$ cat config.mk
export PLATFORM = asap7
export DESIGN_NAME = matrix_operand_sequencer_flat
export DESIGN_NICKNAME = d
export VERILOG_FILES = /design/src/rtl/matrix_pkg.sv /design/src/rtl/matrix_operand_sequencer_if.sv /design/src/rtl/eom_watchdog.sv /design/src/rtl/matrix_operand_sequencer.sv /design/src/flat_wrapper.sv
export SDC_FILE = /design/constraint.sdc
export NUM_CORES = 1
export LEC_CHECK = 0
export BUFFER_PORTS_ARGS = -buffer_cell BUFx2_ASAP7_75t_R
export CORE_ASPECT_RATIO = 1.1
export CORE_MARGIN = 1
export CORE_UTILIZATION = 50
export CORNER = BC
export CTS_CLUSTER_DIAMETER = 25
export DETAILED_ROUTE_END_ITERATION = 10
export MAX_ROUTING_LAYER = M5
export PLACE_DENSITY = 0.85
export SYNTH_ARGS = -nofsm -noshare
export SYNTH_HDL_FRONTEND = slang
export SYNTH_HIERARCHICAL = 1
export SYNTH_MINIMUM_KEEP_SIZE = 0
export SYNTH_SLANG_ARGS = --single-unit
$ cat constraint.sdc
# times in ps, capacitances in fF
create_clock -name i_clk -period 240 [get_ports i_clk]
set_clock_uncertainty 10 [all_clocks]
set_input_delay 48 -clock i_clk [delete_from_list [all_inputs] [get_ports i_clk]]
set_output_delay 48 -clock i_clk [all_outputs]
set_load 1 [all_outputs]
$ cat src/rtl/matrix_pkg.sv
// rtl/matrix_pkg.sv - shared types and constants for the matrix operand sequencer
// Contents: sequencer state enum, operand/result counts and widths,
//           operand and result slot indices.
package matrix_pkg;

    typedef enum logic [1:0] {
        LOAD  = 2'd0,
        START = 2'd1,
        WAIT  = 2'd2,
        SEND  = 2'd3
    } state_t;

    localparam int NUM_OPERANDS = 8;
    localparam int NUM_RESULTS  = 4;
    localparam int COEF_W       = 4;
    localparam int PROD_W       = 8;

    localparam int NIB_IDX_W  = $clog2(NUM_OPERANDS);
    localparam int BYTE_IDX_W = $clog2(NUM_RESULTS);

    // Operand slots in arrival order on the nibble stream.
    localparam int IDX_A00 = 0;
    localparam int IDX_A01 = 1;
    localparam int IDX_A10 = 2;
    localparam int IDX_A11 = 3;
    localparam int IDX_B00 = 4;
    localparam int IDX_B01 = 5;
    localparam int IDX_B10 = 6;
    localparam int IDX_B11 = 7;

    // Result slots in departure order on the byte stream.
    localparam int IDX_C00 = 0;
    localparam int IDX_C01 = 1;
    localparam int IDX_C10 = 2;
    localparam int IDX_C11 = 3;

endpackage

$ cat src/rtl/matrix_operand_sequencer_if.sv
// rtl/matrix_operand_sequencer_if.sv - bus bundle between sequencer, streams and multiplier
// Groups: nibble input stream (in_*), A/B operands + stm to the multiplier,
//         C products + eom from the multiplier, byte output stream (out_*),
//         busy/err status. master = sequencer side, slave = environment side.
interface matrix_operand_sequencer_if;
    import matrix_pkg::*;

    logic [COEF_W-1:0] in_data;
    logic              in_valid;
    logic              in_ready;

    logic [COEF_W-1:0] a00, a01, a10, a11;
    logic [COEF_W-1:0] b00, b01, b10, b11;
    logic              stm;

    logic [PROD_W-1:0] c00, c01, c10, c11;
    logic              eom;

    logic [PROD_W-1:0] out_data;
    logic              out_valid;
    logic              out_ready;
    logic              out_last;

    logic              busy;
    logic              err;

    modport master (
        input  in_data, in_valid, c00, c01, c10, c11, eom, out_ready,
        output in_ready, a00, a01, a10, a11, b00, b01, b10, b11, stm,
               out_data, out_valid, out_last, busy, err
    );

    modport slave (
        output in_data, in_valid, c00, c01, c10, c11, eom, out_ready,
        input  in_ready, a00, a01, a10, a11, b00, b01, b10, b11, stm,
               out_data, out_valid, out_last, busy, err
    );

endinterface

$ cat src/rtl/eom_watchdog.sv
// rtl/eom_watchdog.sv - cycle timer that flags a multiplier which never reports EOM
// Ports: i_clk, i_rst_n (async active-low), i_clear (zero the timer),
//        i_run (count this cycle), o_timeout (running and timer at TMO_CYCLES-1).
module eom_watchdog #(
    parameter int TMO_CYCLES = 64
) (
    input  logic i_clk,
    input  logic i_rst_n,
    input  logic i_clear,
    input  logic i_run,
    output logic o_timeout
);

    localparam int              CNT_W    = $clog2(TMO_CYCLES);
    localparam logic [CNT_W-1:0] TMO_LAST = CNT_W'(TMO_CYCLES - 1);

    logic [CNT_W-1:0] r_timer;
    logic             w_at_last;

    assign w_at_last = (r_timer == TMO_LAST);
    assign o_timeout = i_run & w_at_last;

    // Counting stops at the terminal value so the timer can never wrap.
    always_ff @(posedge i_clk or negedge i_rst_n) begin
        if (!i_rst_n) begin
            r_timer <= '0;
        end else if (i_clear) begin
            r_timer <= '0;
        end else if (i_run && !w_at_last) begin
            r_timer <= r_timer + CNT_W'(1);
        end
    end

endmodule

$ cat src/rtl/matrix_operand_sequencer.sv
// rtl/matrix_operand_sequencer.sv - serial operand loader / result streamer around a 2x2 matrix multiplier
// Ports: i_clk, i_rst_n (async active-low), io_bus (master modport):
//        nibble stream in, A/B + stm out, C + eom in, byte stream out, busy/err.
module matrix_operand_sequencer
    import matrix_pkg::*;
#(
    parameter int TMO_CYCLES = 64
) (
    input  logic                        i_clk,
    input  logic                        i_rst_n,
    matrix_operand_sequencer_if.master  io_bus
);

    state_t                r_state;
    state_t                w_next_state;
    logic [NIB_IDX_W-1:0]  r_nib_idx;
    logic [BYTE_IDX_W-1:0] r_byte_idx;
    logic [COEF_W-1:0]     r_coef [NUM_OPERANDS];
    logic [PROD_W-1:0]     r_res  [NUM_RESULTS];
    logic                  r_err;
    logic                  r_in_ready;

    logic w_in_xfer;
    logic w_out_xfer;
    logic w_last_nib;
    logic w_last_byte;
    logic w_timeout;
    logic w_wd_clear;
    logic w_wd_run;
    logic w_stm;
    logic w_out_valid;
    logic w_out_last;

    assign w_last_nib  = (r_nib_idx == NIB_IDX_W'(NUM_OPERANDS - 1));
    assign w_last_byte = (r_byte_idx == BYTE_IDX_W'(NUM_RESULTS - 1));
    assign w_in_xfer   = io_bus.in_valid & r_in_ready;
    assign w_out_xfer  = w_out_valid & io_bus.out_ready;
    assign w_wd_clear  = (r_state == START);
    assign w_wd_run    = (r_state == WAIT);

    eom_watchdog #(
        .TMO_CYCLES (TMO_CYCLES)
    ) u_eom_watchdog (
        .i_clk     (i_clk),
        .i_rst_n   (i_rst_n),
        .i_clear   (w_wd_clear),
        .i_run     (w_wd_run),
        .o_timeout (w_timeout)
    );

    always_comb begin
        w_next_state = r_state;
        w_stm        = 1'b0;
        w_out_valid  = 1'b0;
        w_out_last   = 1'b0;
        case (r_state)
            LOAD: begin
                if (w_in_xfer && w_last_nib) begin
                    w_next_state = START;
                end
            end
            START: begin
                w_stm        = 1'b1;
                w_next_state = WAIT;
            end
            WAIT: begin
                // EOM has priority over a timeout landing in the same cycle.
                if (io_bus.eom) begin
                    w_next_state = SEND;
                end else if (w_timeout) begin
                    w_next_state = LOAD;
                end
            end
            SEND: begin
                w_out_valid = 1'b1;
                w_out_last  = w_last_byte;
                if (io_bus.out_ready && w_last_byte) begin
                    w_next_state = LOAD;
                end
            end
            default: begin
                w_next_state = LOAD;
            end
        endcase
    end

    always_ff @(posedge i_clk or negedge i_rst_n) begin
        if (!i_rst_n) begin
            r_state    <= LOAD;
            r_nib_idx  <= '0;
            r_byte_idx <= '0;
            r_err      <= 1'b0;
            r_in_ready <= 1'b0;
            for (int i = 0; i < NUM_OPERANDS; i++) begin
                r_coef[i] <= '0;
            end
            for (int i = 0; i < NUM_RESULTS; i++) begin
                r_res[i] <= '0;
            end
        end else begin
            r_state <= w_next_state;
            // Registered copy of "state is LOAD" so in_ready stays low while in reset.
            r_in_ready <= (w_next_state == LOAD);

            if (w_in_xfer) begin
                r_coef[r_nib_idx] <= io_bus.in_data;
                r_nib_idx         <= r_nib_idx + NIB_IDX_W'(1);
                if (r_nib_idx == '0) begin
                    r_err <= 1'b0;
                end
            end

            if (r_state == WAIT) begin
                if (io_bus.eom) begin
                    r_res[IDX_C00] <= io_bus.c00;
                    r_res[IDX_C01] <= io_bus.c01;
                    r_res[IDX_C10] <= io_bus.c10;
                    r_res[IDX_C11] <= io_bus.c11;
                    r_byte_idx     <= '0;
                end else if (w_timeout) begin
                    r_err     <= 1'b1;
                    r_nib_idx <= '0;
                end
            end

            if (w_out_xfer) begin
                r_byte_idx <= r_byte_idx + BYTE_IDX_W'(1);
            end
        end
    end

    assign io_bus.in_ready  = r_in_ready;
    assign io_bus.stm       = w_stm;
    assign io_bus.out_valid = w_out_valid;
    assign io_bus.out_last  = w_out_last;
    assign io_bus.out_data  = w_out_valid ? r_res[r_byte_idx] : '0;
    assign io_bus.busy      = (r_state != LOAD) || (r_nib_idx != '0);
    assign io_bus.err       = r_err;

    assign io_bus.a00 = r_coef[IDX_A00];
    assign io_bus.a01 = r_coef[IDX_A01];
    assign io_bus.a10 = r_coef[IDX_A10];
    assign io_bus.a11 = r_coef[IDX_A11];
    assign io_bus.b00 = r_coef[IDX_B00];
    assign io_bus.b01 = r_coef[IDX_B01];
    assign io_bus.b10 = r_coef[IDX_B10];
    assign io_bus.b11 = r_coef[IDX_B11];

endmodule
$ cat src/flat_wrapper.sv
// flat-port wrapper written by rule: the top's interface ports become plain ports
module matrix_operand_sequencer_flat import matrix_pkg::*;
#(
    parameter int TMO_CYCLES = 64
)
  (i_clk, i_rst_n, io_bus_in_data, io_bus_in_valid, io_bus_c00, io_bus_c01, io_bus_c10, io_bus_c11, io_bus_eom, io_bus_out_ready, io_bus_in_ready, io_bus_a00, io_bus_a01, io_bus_a10, io_bus_a11, io_bus_b00, io_bus_b01, io_bus_b10, io_bus_b11, io_bus_stm, io_bus_out_data, io_bus_out_valid, io_bus_out_last, io_bus_busy, io_bus_err);
  matrix_operand_sequencer_if io_bus_i ();
  input  logic i_clk;
  input  logic i_rst_n;
  input wire logic [$bits(io_bus_i.in_data)-1:0] io_bus_in_data;
  input wire logic [$bits(io_bus_i.in_valid)-1:0] io_bus_in_valid;
  input wire logic [$bits(io_bus_i.c00)-1:0] io_bus_c00;
  input wire logic [$bits(io_bus_i.c01)-1:0] io_bus_c01;
  input wire logic [$bits(io_bus_i.c10)-1:0] io_bus_c10;
  input wire logic [$bits(io_bus_i.c11)-1:0] io_bus_c11;
  input wire logic [$bits(io_bus_i.eom)-1:0] io_bus_eom;
  input wire logic [$bits(io_bus_i.out_ready)-1:0] io_bus_out_ready;
  output wire logic [$bits(io_bus_i.in_ready)-1:0] io_bus_in_ready;
  output wire logic [$bits(io_bus_i.a00)-1:0] io_bus_a00;
  output wire logic [$bits(io_bus_i.a01)-1:0] io_bus_a01;
  output wire logic [$bits(io_bus_i.a10)-1:0] io_bus_a10;
  output wire logic [$bits(io_bus_i.a11)-1:0] io_bus_a11;
  output wire logic [$bits(io_bus_i.b00)-1:0] io_bus_b00;
  output wire logic [$bits(io_bus_i.b01)-1:0] io_bus_b01;
  output wire logic [$bits(io_bus_i.b10)-1:0] io_bus_b10;
  output wire logic [$bits(io_bus_i.b11)-1:0] io_bus_b11;
  output wire logic [$bits(io_bus_i.stm)-1:0] io_bus_stm;
  output wire logic [$bits(io_bus_i.out_data)-1:0] io_bus_out_data;
  output wire logic [$bits(io_bus_i.out_valid)-1:0] io_bus_out_valid;
  output wire logic [$bits(io_bus_i.out_last)-1:0] io_bus_out_last;
  output wire logic [$bits(io_bus_i.busy)-1:0] io_bus_busy;
  output wire logic [$bits(io_bus_i.err)-1:0] io_bus_err;
  assign io_bus_i.in_data = io_bus_in_data;
  assign io_bus_i.in_valid = io_bus_in_valid;
  assign io_bus_i.c00 = io_bus_c00;
  assign io_bus_i.c01 = io_bus_c01;
  assign io_bus_i.c10 = io_bus_c10;
  assign io_bus_i.c11 = io_bus_c11;
  assign io_bus_i.eom = io_bus_eom;
  assign io_bus_i.out_ready = io_bus_out_ready;
  assign io_bus_in_ready = io_bus_i.in_ready;
  assign io_bus_a00 = io_bus_i.a00;
  assign io_bus_a01 = io_bus_i.a01;
  assign io_bus_a10 = io_bus_i.a10;
  assign io_bus_a11 = io_bus_i.a11;
  assign io_bus_b00 = io_bus_i.b00;
  assign io_bus_b01 = io_bus_i.b01;
  assign io_bus_b10 = io_bus_i.b10;
  assign io_bus_b11 = io_bus_i.b11;
  assign io_bus_stm = io_bus_i.stm;
  assign io_bus_out_data = io_bus_i.out_data;
  assign io_bus_out_valid = io_bus_i.out_valid;
  assign io_bus_out_last = io_bus_i.out_last;
  assign io_bus_busy = io_bus_i.busy;
  assign io_bus_err = io_bus_i.err;
  matrix_operand_sequencer #(.TMO_CYCLES(TMO_CYCLES)) u_core (.i_clk(i_clk), .i_rst_n(i_rst_n), .io_bus(io_bus_i));
endmodule
==> impl_metrics.csv <==
group,metric,value,unit
cts,cts_tree,"built",
synth,synthTopCellsByArea,"DFFASRHQNx1 52%, NOR2x1 7.3%, AO21x1 7.2%",
floorplanning,die_height,13.2,um
detailed_routing,routedWlPerCell,1.70,um
cells_and_area,diodes,0,
worst_setup_path,crit_type,"reg -> out",
cts,clockBufferDepth,2,
timing,timing.fmax,3970,MHz
synth,synth_top_cell_area_share,52.1,%
worst_setup_path,cp_num_buf_inv,3,
synth,yosys_warnings,34,
synth,ys_ff_latch,79,
synth,syn_inst,401,
cts,cts.sinks,79,
run,drv_cap,0,
worst_setup_path,r2r_end,"u_core/io_bus.in_ready$_DFF_PN0_",
synth,ys_seq_area_share,52.1,%
hold_path,min_path_type,"in -> reg",
global_route,gr-total-overflow,0,
synth,synth_most_common_cell,"DFFASRHQNx1",
cells_and_area,largest_reg_flops,32,
detailed_routing,drt_iter0_drc,129,
worst_setup_path,slowest_stage,"DFFASRHQNx1",
global_route,grt_pass1_wl,1830,um
hold_path,min_from,"io_bus_c10[0]",
synth,syn_area_per_cell,0.143,um^2
worst_setup_path,crit_family,"flip-flops",
worst_setup_path,crit_fanout,7,
detailed_routing,drc,0,
worst_setup_path,path_cells,"BUFx6f > BUFx12f > NAND2x2 > OA211x2 > OA21x2 > BUFx3",
floorplanning,start_util,51.1,%
worst_setup_path,reg2reg_depth,9,
detailed_routing,wl_m2,403,um
cts,clk_latency,47,ps
floorplanning,boundaryPins,87,
synth,async_flop_share,100,%
outcome,outcome,"finished, violations left",
placed_design,io_buffers,86,
placed_design,gp_congestion,0.572,
detailed_routing,vias,4192,
detailed_routing,dr_wl_m4,131,um
floorplanning,die_x,12.2,um
timing,post-route-worst-setup-slack,-11.6,ps
detailed_routing,ant_nets,0,
timing,drv_slew,0,
cts,numCtsBuffers,9,
detailed_routing,wl_m3,593,um
synth,synthFlopType,"DFFASRHQNx1",
detailed_routing,top_layer_used,"M5",
timing,layout_worst_path_cycle_share,105,%
cells_and_area,synthToLayoutAreaGrowth,26.7,%
worst_setup_path,r2r_setup_slack,24,ps
global_route,grt_pass1_vias,3886,
placed_design,dp_slack,27.7,ps
worst_setup_path,cp_slowest_stage_delay,48,ps
placed_design,dp.cells,631,
cts,htreeDepth,3,
synth,netlist_area,57.5,um^2
timing,finalSetupTns,-79.6,ps
worst_setup_path,end_kind,"primary output",
cells_and_area,final_nets,634,
timing,slew_headroom,71.8,%
outcome,violations,"setup timing",
floorplanning,core-area,112,um^2
cts,clk_pin_slew,19,ps
detailed_routing,vias_per_cell,6.16,
cells_and_area,largest_register,"u_core/r_res",
synth,synth_common_cells,"79 x DFFASRHQNx1, 64 x INVx1, 48 x NOR2x1, 47 x AO21x1, 38 x NAND2x1",
power_and_ir_drop,p_per_area,35800,nW/um^2
power_and_ir_drop,ir_drop,12.9,mV
detailed_routing,dr.pass1.iters,5,
timing,rsz0062_at_grt,"true",
worst_setup_path,reg2reg_from,"u_core/r_state[1]$_DFF_PN0_",
detailed_routing,wirelength,1160,um
worst_setup_path,required,182,ps
synth,synth.distinct_cells,33,
floorplanning,die-area,162,um^2
worst_setup_path,cp.arrival,194,ps
power_and_ir_drop,leakagePower,34.5,nW
hold_path,min_delay_path_depth,2,
cells_and_area,drive_gt1_share,36.5,%
hold_path,whs_endpoint,"u_core/r_res[8]$_DFFE_PN0P_",
timing,finalHoldViolCount,0,
cells_and_area,reg_top3,"u_core/r_res (32), u_core/u_eom_watchdog/r_timer (6)",
placed_design,post-dp-hpwl,812,um
cells_and_area,layoutNonFillerInstCount,680,
global_route,grt_usage,11.2,%
synth,synth_area_leader_cell,"DFFASRHQNx1",
timing,tightestPinTransition,90.2,ps
cells_and_area,fin_util,64.8,%
timing,setup-violations-final,8,
floorplanning,rows,41,
global_route,grt_max_degree,57,
worst_setup_path,start_kind,"register",
cts,clockRootBuffer,"BUFx4",
timing,period_minus_slack,252,ps
routing by layer:
metal | vias to the layer above | global-route usage [%]
M7 | - | -
M6 | 0 | -
M5 | 0 | 2.56
M4 | 32 | 3.16
M3 | 294 | 17.3
M2 | 2276 | 19.3
M1 | 1590 | -
placed cells by master, fill, tap and decap left out, types with 5 or more instances in the layout:
cell / Yosys / layout
NAND2x1: 38 / 37
BUFx2: 10 / 106
OA21x2: 27 / 27
INVx3: 2 / 6
OA211x2: 18 / 18
BUFx3: 7 / 14
INVx1: 64 / 64
DFFASRHQNx1: 79 / 79
NOR2x1: 48 / 47
AND3x1: 7 / 7
BUFx4: 0 / 9
AND2x2: 8 / 8
TIEHIx1: 2 / 79
BUFx6f: 6 / 5
AO21x2: 5 / 5
AO21x1: 47 / 47
power breakdown:
| part | internal [mW] | switching (mW) | total, mW |
|---|---|---|---|
| Sequential | 0.846 | 0.212 | 1.06 |
| Combinational | 0.725 | 0.528 | 1.25 |
| Clock | 0.107 | 0.188 | 0.295 |
| Total | 1.68 | 0.928 | 2.61 |
worst max path at each step:
stage | startpoint | end | depth (start not counted)
after floorplan | u_core/r_state[1]$_DFF_PN0_ | u_core/io_bus.in_ready$_DFF_PN0_ | 9
after global placement | u_core/r_state[1]$_DFF_PN0_ | u_core/io_bus.in_ready$_DFF_PN0_ | 9
after CTS | u_core/r_byte_idx[0]$_DFFE_PN0P_ | io_bus_out_data[4] | 6
after global routing | u_core/r_byte_idx[0]$_DFFE_PN0P_ | io_bus_out_data[0] | 6
final | u_core/r_byte_idx[0]$_DFFE_PN0P_ | io_bus_out_data[4] | 6
after detailed placement | u_core/r_state[1]$_DFF_PN0_ | u_core/io_bus.in_ready$_DFF_PN0_ | 9
final cells by class:
type	instances	area, um^2
tap	82	2.39
multi-input combinational	226	22.0
inverter	70	3.18
timing repair buffer	128	10.3
clock inverter	7	0.569
sequential	79	29.9
fill	580	39.6
tie	79	3.46
clock buffer	9	0.919
cell families (layout without fill, tap and decap cells):
| group | Yosys count | in the layout | synth area share (%) |
|---|---|---|---|
| AOI/OAI and AO/OA | 105 | 105 | 18.5 |
| DFF | 79 | 79 | 52.1 |
| buffers and inverters | 94 | 214 | 9.59 |
| and+or+nand+nor | 121 | 121 | 19.6 |
| other | 2 | 79 | 0.152 |
worst register-to-register path, stage delays in order (launching register included):
cell and delay [ps]:
DFFASRHQNx1 48, INVx2 12, AND2x2 18, INVx1 9, OR3x4 35, NOR2x1 9
INVx1 6, OR4x1 29, OA21x2 16, AOI221x1 11
through the flow:
stage	instance area [um^2]	hold slack, ps	total power, mW
after floorplan	60.8	21.1	1.95
after CTS	70.3	0.0245	2.54
final	72.8	2.43	2.61
after global placement	68.1	28.8	2.19
after detailed placement	68.1	28.8	2.22
after global routing	72.8	0.310	2.69
what timing repair did:
action	CTS	global route
hold endpoints to repair	6	24
gates cloned	2	0
pin swaps	0	8
endpoints found under the setup margin	9	9
setup buffers	1	2
resized for setup	7	14
hold buffers	4	24
Power figures use the tool's default switching activity.
